`src/rtl/adc_seq_pkg.sv`:
```
// rtl/adc_seq_pkg.sv - shared frame constants and state type for the ADC sequencer
package adc_seq_pkg;

    localparam int FRAME_BITS = 16;
    localparam int ADDR_HI    = 13;
    localparam int ADDR_LO    = 11;
    localparam int DATA_BITS  = 12;

    typedef enum logic [2:0] {
        IDLE,
        SETUP,
        SHIFT,
        HOLD,
        GUARD
    } seq_state_t;

endpackage

```
`src/rtl/adc_rr_pick.sv`:
```
// rtl/adc_rr_pick.sv - cyclic next-set-bit selector for round-robin channel scheduling
module adc_rr_pick (
    input  logic [7:0] i_mask,
    input  logic [2:0] i_last,
    output logic [2:0] o_next
);

    logic [2:0] w_idx;
    logic       w_found;

    // Walk the mask starting one past i_last; the eighth step lands on i_last itself
    always_comb begin
        o_next  = 3'd0;
        w_idx   = 3'd0;
        w_found = 1'b0;
        for (int k = 1; k <= 8; k++) begin
            w_idx = i_last + 3'(k);
            if (!w_found && i_mask[w_idx]) begin
                o_next  = w_idx;
                w_found = 1'b1;
            end
        end
    end

endmodule

```
`src/rtl/adc128_seq_ctrl.sv`:
```
// rtl/adc128_seq_ctrl.sv - ADC128S022 frame sequencer with round-robin channels and sample holding register
module adc128_seq_ctrl
    import adc_seq_pkg::*;
#(
    parameter int CLK_DIV = 12,
    parameter int NUM_CH  = 8
) (
    input  logic                 clk_clk,
    input  logic                 reset_n,
    input  logic                 trigger,
    input  logic [NUM_CH-1:0]    ch_mask,
    output logic                 adc_cs_n,
    output logic                 adc_sclk,
    output logic                 adc_din,
    input  logic                 adc_dout,
    output logic                 sample_valid,
    input  logic                 sample_ready,
    output logic [DATA_BITS-1:0] sample_data,
    output logic [2:0]           sample_ch,
    output logic                 busy,
    output logic                 overrun,
    input  logic                 overrun_clr
);

    localparam logic [7:0] DIV_LAST  = 8'(CLK_DIV - 1);
    localparam logic [4:0] HALF_LAST = 5'(2 * FRAME_BITS - 1);

    seq_state_t            r_state;
    seq_state_t            w_state_nxt;
    logic [7:0]            r_div;
    logic [4:0]            r_half;
    logic                  r_dout_s1;
    logic                  r_dout_s2;
    logic [DATA_BITS-1:0]  r_shift;
    logic [2:0]            r_next_addr;
    logic [2:0]            r_last_addr;
    logic                  r_primed;
    logic                  r_valid;
    logic [DATA_BITS-1:0]  r_data;
    logic [2:0]            r_ch;
    logic                  r_overrun;
    logic                  w_tick;
    logic                  w_start;
    logic                  w_frame_end;
    logic                  w_produce;
    logic                  w_ovr_set;
    logic [2:0]            w_pick;
    logic [FRAME_BITS-1:0] w_din_word;

    adc_rr_pick u_rr_pick (
        .i_mask (ch_mask),
        .i_last (r_last_addr),
        .o_next (w_pick)
    );

    assign w_tick      = (r_div == DIV_LAST);
    assign w_start     = (r_state == IDLE) && trigger && (ch_mask != '0);
    assign w_frame_end = (r_state == HOLD) && w_tick;
    assign w_produce   = w_frame_end && r_primed;
    assign w_ovr_set   = (trigger && (r_state != IDLE)) || (w_produce && r_valid && !sample_ready);
    assign w_din_word  = {{(FRAME_BITS - 1 - ADDR_HI){1'b0}}, r_next_addr, {ADDR_LO{1'b0}}};

    assign sample_valid = r_valid;
    assign sample_data  = r_data;
    assign sample_ch    = r_ch;
    assign overrun      = r_overrun;

    // Two-flop synchronizer for the ADC's data line
    always_ff @(posedge clk_clk) begin
        if (!reset_n) begin
            r_dout_s1 <= 1'b0;
            r_dout_s2 <= 1'b0;
        end else begin
            r_dout_s1 <= adc_dout;
            r_dout_s2 <= r_dout_s1;
        end
    end

    // Half-period divider; parked at zero in IDLE so SETUP always starts a full half
    always_ff @(posedge clk_clk) begin
        if (!reset_n || r_state == IDLE || w_tick) begin
            r_div <= '0;
        end else begin
            r_div <= r_div + 8'd1;
        end
    end

    // FSM state register
    always_ff @(posedge clk_clk) begin
        if (!reset_n) begin
            r_state <= IDLE;
        end else begin
            r_state <= w_state_nxt;
        end
    end

    // FSM next-state logic
    always_comb begin
        w_state_nxt = r_state;
        case (r_state)
            IDLE:    if (w_start)                          w_state_nxt = SETUP;
            SETUP:   if (w_tick)                           w_state_nxt = SHIFT;
            SHIFT:   if (w_tick && r_half == HALF_LAST)    w_state_nxt = HOLD;
            HOLD:    if (w_tick)                           w_state_nxt = GUARD;
            GUARD:   if (w_tick)                           w_state_nxt = IDLE;
            default:                                       w_state_nxt = IDLE;
        endcase
    end

    // FSM outputs; r_half is frozen through HOLD so only one register moves per SCLK/DIN edge
    always_comb begin
        adc_cs_n = 1'b1;
        adc_sclk = 1'b1;
        adc_din  = 1'b0;
        busy     = (r_state != IDLE);
        case (r_state)
            SETUP, HOLD: adc_cs_n = 1'b0;
            SHIFT: begin
                adc_cs_n = 1'b0;
                adc_sclk = r_half[0];
                adc_din  = w_din_word[4'(FRAME_BITS - 1) - r_half[4:1]];
            end
            default: ;
        endcase
    end

    // Half-cycle index within SHIFT: even = SCLK low, odd = SCLK high
    always_ff @(posedge clk_clk) begin
        if (!reset_n) begin
            r_half <= '0;
        end else if (r_state == SHIFT) begin
            if (w_tick && r_half != HALF_LAST) begin
                r_half <= r_half + 5'd1;
            end
        end else if (r_state != HOLD) begin
            r_half <= '0;
        end
    end

    // Capture DOUT on each SCLK rise; the four leading zeros fall off the top
    always_ff @(posedge clk_clk) begin
        if (!reset_n) begin
            r_shift <= '0;
        end else if (r_state == SHIFT && w_tick && !r_half[0]) begin
            r_shift <= {r_shift[DATA_BITS-2:0], r_dout_s2};
        end
    end

    // Address pipeline: this frame's data belongs to the address sent last frame
    always_ff @(posedge clk_clk) begin
        if (!reset_n) begin
            r_next_addr <= 3'd0;
            r_last_addr <= 3'd7;
            r_primed    <= 1'b0;
        end else begin
            if (w_start) begin
                r_next_addr <= w_pick;
            end
            if (w_frame_end) begin
                r_last_addr <= r_next_addr;
                r_primed    <= 1'b1;
            end
        end
    end

    // Sample holding register; a full, unaccepted register keeps its sample and the new one is dropped
    always_ff @(posedge clk_clk) begin
        if (!reset_n) begin
            r_valid <= 1'b0;
            r_data  <= '0;
            r_ch    <= 3'd0;
        end else if (w_produce && !(r_valid && !sample_ready)) begin
            r_valid <= 1'b1;
            r_data  <= r_shift;
            r_ch    <= r_last_addr;
        end else if (r_valid && sample_ready) begin
            r_valid <= 1'b0;
        end
    end

    // Sticky overrun; a new event outranks a same-cycle clear
    always_ff @(posedge clk_clk) begin
        if (!reset_n) begin
            r_overrun <= 1'b0;
        end else if (w_ovr_set) begin
            r_overrun <= 1'b1;
        end else if (overrun_clr) begin
            r_overrun <= 1'b0;
        end
    end

endmodule
```
`config.mk`:
```
export PLATFORM = asap7
export DESIGN_NAME = adc128_seq_ctrl
export DESIGN_NICKNAME = d
export VERILOG_FILES = /design/src/rtl/adc_seq_pkg.sv /design/src/rtl/adc_rr_pick.sv /design/src/rtl/adc128_seq_ctrl.sv
export SDC_FILE = /design/constraint.sdc
export NUM_CORES = 1
export LEC_CHECK = 0
export BUFFER_PORTS_ARGS = -buffer_cell BUFx2_ASAP7_75t_R
export CAP_MARGIN = 10
export CELL_PAD_IN_SITES_DETAIL_PLACEMENT = 1
export CELL_PAD_IN_SITES_GLOBAL_PLACEMENT = 2
export CORE_ASPECT_RATIO = 0.5
export CORE_UTILIZATION = 41
export CORNER = WC
export DETAILED_ROUTE_END_ITERATION = 12
export MAX_ROUTING_LAYER = M5
export PLACE_DENSITY_LB_ADDON = 0.25
export SYNTH_ARGS = -nofsm -noshare
export SYNTH_HDL_FRONTEND = slang
export SYNTH_SLANG_ARGS = --single-unit
```
`constraint.sdc`:
```
# times in ps, capacitances in fF
create_clock -name clk_clk -period 910 [get_ports clk_clk]
set_input_delay 136.5 -clock clk_clk [delete_from_list [all_inputs] [get_ports clk_clk]]
set_output_delay 136.5 -clock clk_clk [all_outputs]
set_load 10 [all_outputs]
```
==> results of run 1 <==
[metrics by stage]
step | total power, mW | area (µm²)
4_1_cts | 0.102 | 48.0
2_1_floorplan | 0.0727 | 46.6
6_report | 0.102 | 48.0
3_5_place_dp | 0.0751 | 47.2
3_3_place_gp | 0.0750 | 47.2
5_1_grt | 0.105 | 48.0
[worst max-delay path: stages, from the launching register on]
cell	delay (ps)
DFFHQNx1	168
BUFx2	99
NAND2x1	25
OA211x2	57
OR3x1	61
AND4x2	45
AND5x1	42
OR3x1	48
OA221x2	56
OA21x2	37
[cells by family after synthesis]
group           share of synthesized area, %
buf+inv                                 12.9
compound gates                          26.8
simple gates                            22.7
xor+xnor                                3.79
flops                                   33.8
[final timing paths]
kind                          to  slack [ps]  cells after the start
setup / recovery  r_next_addr[0]         264                      9
hold / removal         r_dout_s2          70                      1
setup reg to reg  r_next_addr[0]         264                      9
hold reg to reg        r_dout_s2          70                      1
[Yosys cell counts]
cell	instances	area, µm²
AND2x2	15	1.31
AND3x1	14	1.22
AND4x1	9	0.919
AND4x2	1	0.117
AND5x1	1	0.117
AO211x2	1	0.233
AO21x1	24	2.10
AO221x1	1	0.146
AO222x2	1	0.175
AO31x2	1	0.233
AOI211x1	6	1.05
AOI21x1	3	0.350
AOI221x1	1	0.204
AOI22x1	1	0.146
BUFx2	44	3.21
BUFx3	1	0.0875
BUFx6f	2	0.292
DFFHQNx1	54	15.7
INVx1	53	2.32
INVx2	2	0.117
NAND2x1	36	3.15
NAND3x1	1	0.160
NOR2x1	11	0.962
OA211x2	43	5.02
OA21x2	14	1.43
OA221x2	1	0.233
OAI21x1	10	1.17
OR2x2	6	0.525
OR3x1	20	1.75
OR4x1	2	0.204
OR5x1	1	0.117
XNOR2x2	7	1.12
XOR2x2	4	0.642
[layer usage]
layer	share of wire [%]	global-route usage, %	up-vias
M7	0	-	-
M6	0	-	0
M5	2.8	1.79	0
M4	3.8	1.30	24
M3	50	13.7	98
M2	43	14.3	1682
M1	-	-	1295
[area by class of cell]
type / instances / area (µm²)
clock buffer: 7 / 0.744
multi-input combinational: 235 / 24.8
inverter: 55 / 2.43
clock inverter: 1 / 0.102
sequential: 54 / 15.7
timing repair buffer: 36 / 2.62
fill: 703 / 61.4
tap: 54 / 1.57
[state kept, by name, indices dropped and copies added, names as in the netlist]
| name | flops |
|---|---|
| r_last_addr | 3 |
| r_next_addr | 3 |
| sample_ch | 3 |
| r_dout_s1 | 1 |
| sample_data | 12 |
| r_primed | 1 |
| r_shift | 12 |
| r_state | 3 |
| r_dout_s2 | 1 |
| r_div | 8 |
| r_half | 5 |
| sample_valid | 1 |
| overrun | 1 |
[power by group]
group | switching [mW] | internal [mW]
Combinational | 0.00857 | 0.00603
Clock | 0.0175 | 0.0115
Sequential | 0.00107 | 0.0563
==> flow_summary.yaml, run 1 <==
timing:
  slew_headroom_pct: 35.5
  rsz0062_at_grt: "false"
  setup_viol: 0
  worst_slack_ps: 264
  worst_slew_pin_slew_ps: 206
  fmax_ghz: 1.55
  whs_ps: 70.0
  finalCritPeriodShare_pct: 71.0
  maxSlewViolCount: 0
  hold_viol: 0
  worst_clock_skew_ps: 7.19
  tns_ps: 0
  min_period_ps: 646
route:
  drt_iter0_markers: 74
  postRouteAntennaNets: 0
  wl_m3_um: 411
  m4_length_um: 31
  wl_um: 820
  via_per_inst: 7.01
  drc: 0
  via_count: 3099
  first_pass_iters: 4
  wl_m2_um: 353
  wl_per_cell_um: 1.86
critical_path:
  cp-start-kind: "register"
  cp_max_fo: 18
  cp_data_arrival_time_ps: 728
  crit_type: "reg2reg"
  startpoint: "r_last_addr[1]"
  crit_required_ps: 992
  rr_startpoint: "r_last_addr[1]"
  cp-end-kind: "register"
run_status:
  status: "finished clean"
placed_design:
  dp_hpwl_um: 628
  globalplace.congestion: 0.574
  dp_cells: 434
  port_buffers: 34
  post-place-ws_ps: 273
die:
  io_pins: 35
  start_util_pct: 42.6
  fp-row-count: 27
  die_area_um2: 163
  die_y_um: 9.54
  die_w_um: 17.1
  core_area_um2: 109
clocking:
  clk_latency_ps: 85
  clk_pin_slew_ps: 44
  hold_buffers: 0
  postCtsSetupRepairBufs: 0
  cts_buffer_depth: 2
  cts_sinks: 54
  cts_tree: "built"
  cts-buffers-inserted: 5
  cts_resized: 0
  h-tree-depth: 2
  cts-root-buf: "BUFx4"
finish:
  final_cell_mix: "DFFHQNx1, INVx1, OA211x2"
  layout.cells.non_filler: 442
  final_common_cell: "DFFHQNx1"
  final_layout_size_suffix_gt1_share_pct: 36.1
  utilization_pct: 43.9
  nets: 401
  diodes: 0
  syn2layout_area_growth_pct: 3.13
hold_path:
  min_path_type: "reg2reg"
  hold_start: "r_dout_s1"
job:
  cap_viol_max_count: 0
synth:
  postSynthNetCount: 405
  syn_avg_cell_area_um2: 0.119
  ys_seq_area_share_pct: 33.8
  ys_warn_count: 1
  syn_area_um2: 46.6
  ys_ff_latch: 54
  synthCells: 391
  synth.distinct_cells: 33
power:
  p_leak_nw: 632
  p_per_area_nw_per_um2: 2120
  peakVddDrop_uv: 917
global_routing:
  grt_remaining_overflow: 0
  grt_pass1_vias: 3082
  grt_usage_pct: 8.39
  grt_max_degree: 44
  grt_pass1_wl_mm: 1.38
Note: power is estimated with default switching activity, not from simulation.
==> run 2, diff against run 1 <==
--- a/config.mk
+++ b/config.mk
@@ -5,12 +5,13 @@
 export SDC_FILE = /design/constraint.sdc
 export NUM_CORES = 1
 export LEC_CHECK = 0
+export ABC_AREA = 1
 export BUFFER_PORTS_ARGS = -buffer_cell BUFx2_ASAP7_75t_R
 export CAP_MARGIN = 10
 export CELL_PAD_IN_SITES_DETAIL_PLACEMENT = 1
 export CELL_PAD_IN_SITES_GLOBAL_PLACEMENT = 2
 export CORE_ASPECT_RATIO = 0.5
-export CORE_UTILIZATION = 41
+export CORE_UTILIZATION = 34
 export CORNER = WC
 export DETAILED_ROUTE_END_ITERATION = 12
 export MAX_ROUTING_LAYER = M5
==> constraint.sdc (replaced) <==
# times in ps, capacitances in fF
create_clock -name clk_clk -period 586 [get_ports clk_clk]
set_input_delay 87.9 -clock clk_clk [delete_from_list [all_inputs] [get_ports clk_clk]]
set_output_delay 87.9 -clock clk_clk [all_outputs]
set_load 10 [all_outputs]
==> flow_summary.yaml, run 2 <==
run_status:
  status: "finished clean"
route:
  drt_iter0_markers: 82
  wl_per_cell_um: 1.81
  postRouteAntennaNets: 0
  first_pass_iters: 3
  wl_um: 879
  drc: 0
  via_per_inst: 6.48
  via_count: 3141
job:
  cap_viol_max_count: 0
global_routing:
  grt_max_degree: 37
  grt_pass1_wl_mm: 1.48
  grt_usage_pct: 7.58
  grt_remaining_overflow: 0
  grt_pass1_vias: 3119
synth:
  ys_ff_latch: 54
  synth_ff_type: "DFFHQNx1"
  async_flop_share_pct: 0
  synth.distinct_cells: 28
  postSynthNetCount: 435
  yosys-top-cells-area: "DFFHQNx1, NAND2x1, OA211x2"
  yosysMostFrequentCell: "INVx1"
  syn_avg_cell_area_um2: 0.114
  syn_area_um2: 47.9
  synthCells: 421
  ys_warn_count: 1
  synth_top_area_share_pct: 32.9
  ys_top_cells_by_count: "INVx1, DFFHQNx1, NAND2x1"
  synth_largest_area_cell: "DFFHQNx1"
  ys_seq_area_share_pct: 32.9
timing:
  tns_ps: 0
  finalCritPeriodShare_pct: 94.5
  worst_clock_skew_ps: 6.95
  min_period_ps: 554
  fmax_ghz: 1.81
  slew_headroom_pct: 41.0
  worst_slack_ps: 32.4
  maxSlewViolCount: 0
  setup_viol: 0
  hold_viol: 0
  rsz0062_at_grt: "false"
  worst_slew_pin_slew_ps: 189
clocking:
  h-tree-depth: 2
  postCtsSetupRepairBufs: 0
  cts-buffers-inserted: 5
  cts_buffer_depth: 2
  cts-root-buf: "BUFx4"
  cts_tree: "built"
  cts_sinks: 54
  hold_buffers: 0
  clk_latency_ps: 87
  clk_pin_slew_ps: 46
  cts_resized: 0
power:
  p_leak_nw: 634
  peakVddDrop_uv: 1320
  p_per_area_nw_per_um2: 3340
  design_power_total_uw: 168
die:
  start_util_pct: 35.3
  io_pins: 35
  fp-row-count: 30
  die_area_um2: 195
  die_y_um: 10.4
  die_w_um: 18.8
  core_area_um2: 136
critical_path:
  crit_required_ps: 651
  cp_max_fo: 9
  crit_type: "reg2reg"
  cp-end-kind: "register"
  cp-start-kind: "register"
  cp_data_arrival_time_ps: 619
finish:
  final_layout_size_suffix_gt1_share_pct: 28.0
  syn2layout_area_growth_pct: 4.96
  final_cell_mix: "INVx1, DFFHQNx1, NAND2x1"
  diodes: 0
  utilization_pct: 37.1
  nets: 438
  final_common_cell: "INVx1"
placed_design:
  globalplace.congestion: 0.597
  dp_hpwl_um: 708
  port_buffers: 34
  post-place-ws_ps: 37.7
hold_path:
  min_path_type: "in2reg"
## run 2: cell types whose count changed in the layout (fill, tap and decap cells not counted), moves of 6 or more
cell,delta
AOI211x1,-6
NAND2x1,+17
AND2x2,+7
AOI21x1,+18
OR2x2,-6
OA211x2,-15
OAI21x1,+8
AND4x1,-6
NOR2x1,+20
OR3x1,-13
INVx1,+19
## run 2: cell type report
type | instances | area (µm²)
Fill cell | 861 | 85.3
Multi-Input combinational cell | 252 | 25.6
Sequential cell | 54 | 15.7
Inverter | 74 | 3.27
Timing Repair Buffer | 37 | 2.71
Tap cell | 60 | 1.75
Clock buffer | 7 | 1.06
Clock inverter | 1 | 0.117
## run 2: worst max-delay path, cell delays in order (launching register included)
cell and delay [ps]:
DFFHQNx1 142, INVx1 77, OR3x1 60, NAND2x1 28, NOR2x1 23, NOR2x1 35, INVx2 31, NOR3x2 35
AOI21x1 29, OAI21x1 24, NOR2x1 26, AOI21x1 20
## run 2: path summary, 6_finish.rpt
path,from,to,slack [ps],cells after the start
max,r_last_addr[1],r_next_addr[1],32,11
min,adc_dout,r_dout_s1,24,2
max reg2reg,r_last_addr[1],r_next_addr[1],32,11
min reg2reg,r_dout_s1,r_dout_s2,67,1
## run 2: logic make-up after synthesis
kind of cell / count (synthesis) / share of synthesized area, %
flip-flops: 54 / 32.9
AND/OR/NAND/NOR: 146 / 28.7
buffers and inverters: 115 / 13.6
XOR/XNOR: 6 / 2.01
AO/OA/AOI/OAI: 100 / 22.8
## run 2: power breakdown
group	switching, mW	total [mW]	leakage, nW	internal [mW]
Clock	0.0291	0.0581	22.2	0.0290
Sequential	0.00132	0.0884	140	0.0869
Combinational	0.0135	0.0216	472	0.00762
## run 2: metal layers
metal	vias to the layer above	wire, µm	global-route usage [%]
M1	1325	-	-
M2	1707	387	13.2
M3	86	432	12.0
M4	23	38	1.68
M5	0	21	1.30
M6	0	0	-
M7	-	0	-
## run 2: through the flow
step | cell area [µm²] | hold WS [ps] | cells
after global routing | 50.3 | 18.9 | 485
after CTS | 50.3 | 21.1 | 485
after global placement | 49.1 | 74.0 | 477
after detailed placement | 49.1 | 73.0 | 477
after floorplan | 47.9 | 71.7 | 421
final | 50.3 | 24.0 | 485
==> run 3, diff against run 2 <==
--- a/config.mk
+++ b/config.mk
@@ -11,7 +11,7 @@
 export CELL_PAD_IN_SITES_DETAIL_PLACEMENT = 1
 export CELL_PAD_IN_SITES_GLOBAL_PLACEMENT = 2
 export CORE_ASPECT_RATIO = 0.5
-export CORE_UTILIZATION = 34
+export CORE_UTILIZATION = 38
 export CORNER = WC
 export DETAILED_ROUTE_END_ITERATION = 12
 export MAX_ROUTING_LAYER = M5
==> constraint.sdc (replaced) <==
# times in ps, capacitances in fF
create_clock -name clk_clk -period 550 [get_ports clk_clk]
set_input_delay 82.5 -clock clk_clk [delete_from_list [all_inputs] [get_ports clk_clk]]
set_output_delay 82.5 -clock clk_clk [all_outputs]
set_load 10 [all_outputs]
==> flow_summary.yaml, run 3 (synthesized netlist as in run 2, its figures left out) <==
run_status:
  status: "finished clean"
global_routing:
  grt-busiest-layer: "M2"
  grt_use_m2_pct: 14.7
  grt_remaining_overflow: 0
  grt_pass1_vias: 3146
  grt_pass1_wl_mm: 1.44
  use_m3_pct: 12.1
  grt_max_degree: 37
  grt_usage_pct: 7.96
  use_m4_pct: 1.56
die:
  core_area_um2: 124
  die_area_um2: 178
  die_y_um: 9.94
  start_util_pct: 38.7
  io_pins: 35
  die_w_um: 17.9
  fp-row-count: 29
route:
  via_count: 3105
  wl_per_cell_um: 1.76
  drt_iter0_markers: 121
  first_pass_iters: 4
  via_per_inst: 6.38
  wl_um: 856
  drc: 0
  postRouteAntennaNets: 0
finish:
  final_common_cell: "INVx1"
  final_layout_size_suffix_gt1_share_pct: 28.7
  diodes: 0
  syn2layout_area_growth_pct: 5.60
  nets: 442
  final_cell_mix: "INVx1, DFFHQNx1, NAND2x1"
  layout.cells.non_filler: 487
clocking:
  cts_sinks: 54
  cts-buffers-inserted: 5
  clk_pin_slew_ps: 42
  hold_buffers: 0
  cts_tree: "built"
  cts_buffer_depth: 2
  h-tree-depth: 2
  cts-root-buf: "BUFx4"
  clk_latency_ps: 86
  postCtsSetupRepairBufs: 0
  cts_resized: 0
power:
  design_power_total_uw: 175
  peakVddDrop_uv: 1740
  p_per_area_nw_per_um2: 3460
  power.net_switching_uw: 44.4
  switching_share_pct: 25.4
  p_int_uw: 130
  p_leak_nw: 649
  seqPwrFrac_pct: 53.8
  comb_power_share_pct: 13.1
  pwr-share-clk_pct: 33.1
placed_design:
  port_buffers: 34
  post-place-ws_ps: 43.4
  dp_hpwl_um: 692
  dp_cells: 479
  globalplace.congestion: 0.606
timing:
  setup_viol: 0
  worst_slack_ps: 35.5
  fmax_ghz: 1.94
  worst_clock_skew_ps: 6.74
  worst_slew_pin_slew_ps: 165
  maxSlewViolCount: 0
  tns_ps: 0
  finalCritPeriodShare_pct: 93.6
  slew_headroom_pct: 48.4
  rsz0062_at_grt: "false"
  min_period_ps: 515
  hold_viol: 0
critical_path:
  cp-start-kind: "register"
  cp_data_arrival_time_ps: 576
  cp_max_fo: 22
  crit_required_ps: 611
  crit_type: "reg2reg"
  cp-end-kind: "register"
hold_path:
  min_path_type: "in2reg"
job:
  cap_viol_max_count: 0
run 3: cell types whose count changed in the layout (fill, tap and decap cells not counted), sizes merged:
cell	before	now
BUF	44	48
run 3: per-layer routing:
| metal | share of wire (%) | vias up | routed length (µm) |
|---|---|---|---|
| M1 | - | 1333 | - |
| M2 | 45 | 1655 | 389 |
| M3 | 48 | 90 | 409 |
| M4 | 4.8 | 27 | 41 |
| M5 | 1.8 | 0 | 15 |
| M6 | 0 | 0 | 0 |
| M7 | 0 | - | 0 |
run 3: critical path, stage by stage (launching register included):
cell,delay [ps]
DFFHQNx1,88
BUFx6f,48
XNOR2x2,84
OAI21x1,23
AOI21x1,30
NOR2x2,35
AND2x2,49
OAI21x1,24
NAND2x1,23
NOR2x1,23
AOI21x1,21
NAND2x1,18
AOI21x1,18
run 3: power by group through the flow:
stage / clock network (mW) / logic, mW / registers, mW
floorplan: 0 / 0.0191 / 0.0980
global placement: 0 / 0.0228 / 0.0982
detailed placement: 0 / 0.0230 / 0.0982
CTS: 0.0596 / 0.0231 / 0.0941
global route: 0.0624 / 0.0241 / 0.0942
finish: 0.0580 / 0.0228 / 0.0942
run 3: layout make-up:
cell class / count / area (µm²)
Clock buffer: 7 / 1.02
Clock inverter: 1 / 0.0729
Fill cell: 820 / 73.3
Inverter: 74 / 3.27
Multi-Input combinational cell: 252 / 25.6
Sequential cell: 54 / 15.7
Tap cell: 58 / 1.69
Timing Repair Buffer: 41 / 3.16
run 3: stage by stage:
stage	area (µm²)	util, %	hold slack [ps]
floorplan	47.9	-	71.7
global placement	49.5	40.0	74.4
detailed placement	49.5	40.0	73.2
CTS	50.6	40.8	19.8
global route	50.6	40.8	17.1
finish	50.6	40.8	23.1
run 3: final timing paths:
check | cells past startpoint | startpoint | slack (ps) | endpoint
worst max-delay path | 12 | r_last_addr[0] | 35 | r_next_addr[0]
worst min-delay path | 2 | adc_dout | 23 | r_dout_s1
worst max register to register | 12 | r_last_addr[0] | 35 | r_next_addr[0]
worst min register to register | 1 | r_dout_s1 | 73 | r_dout_s2
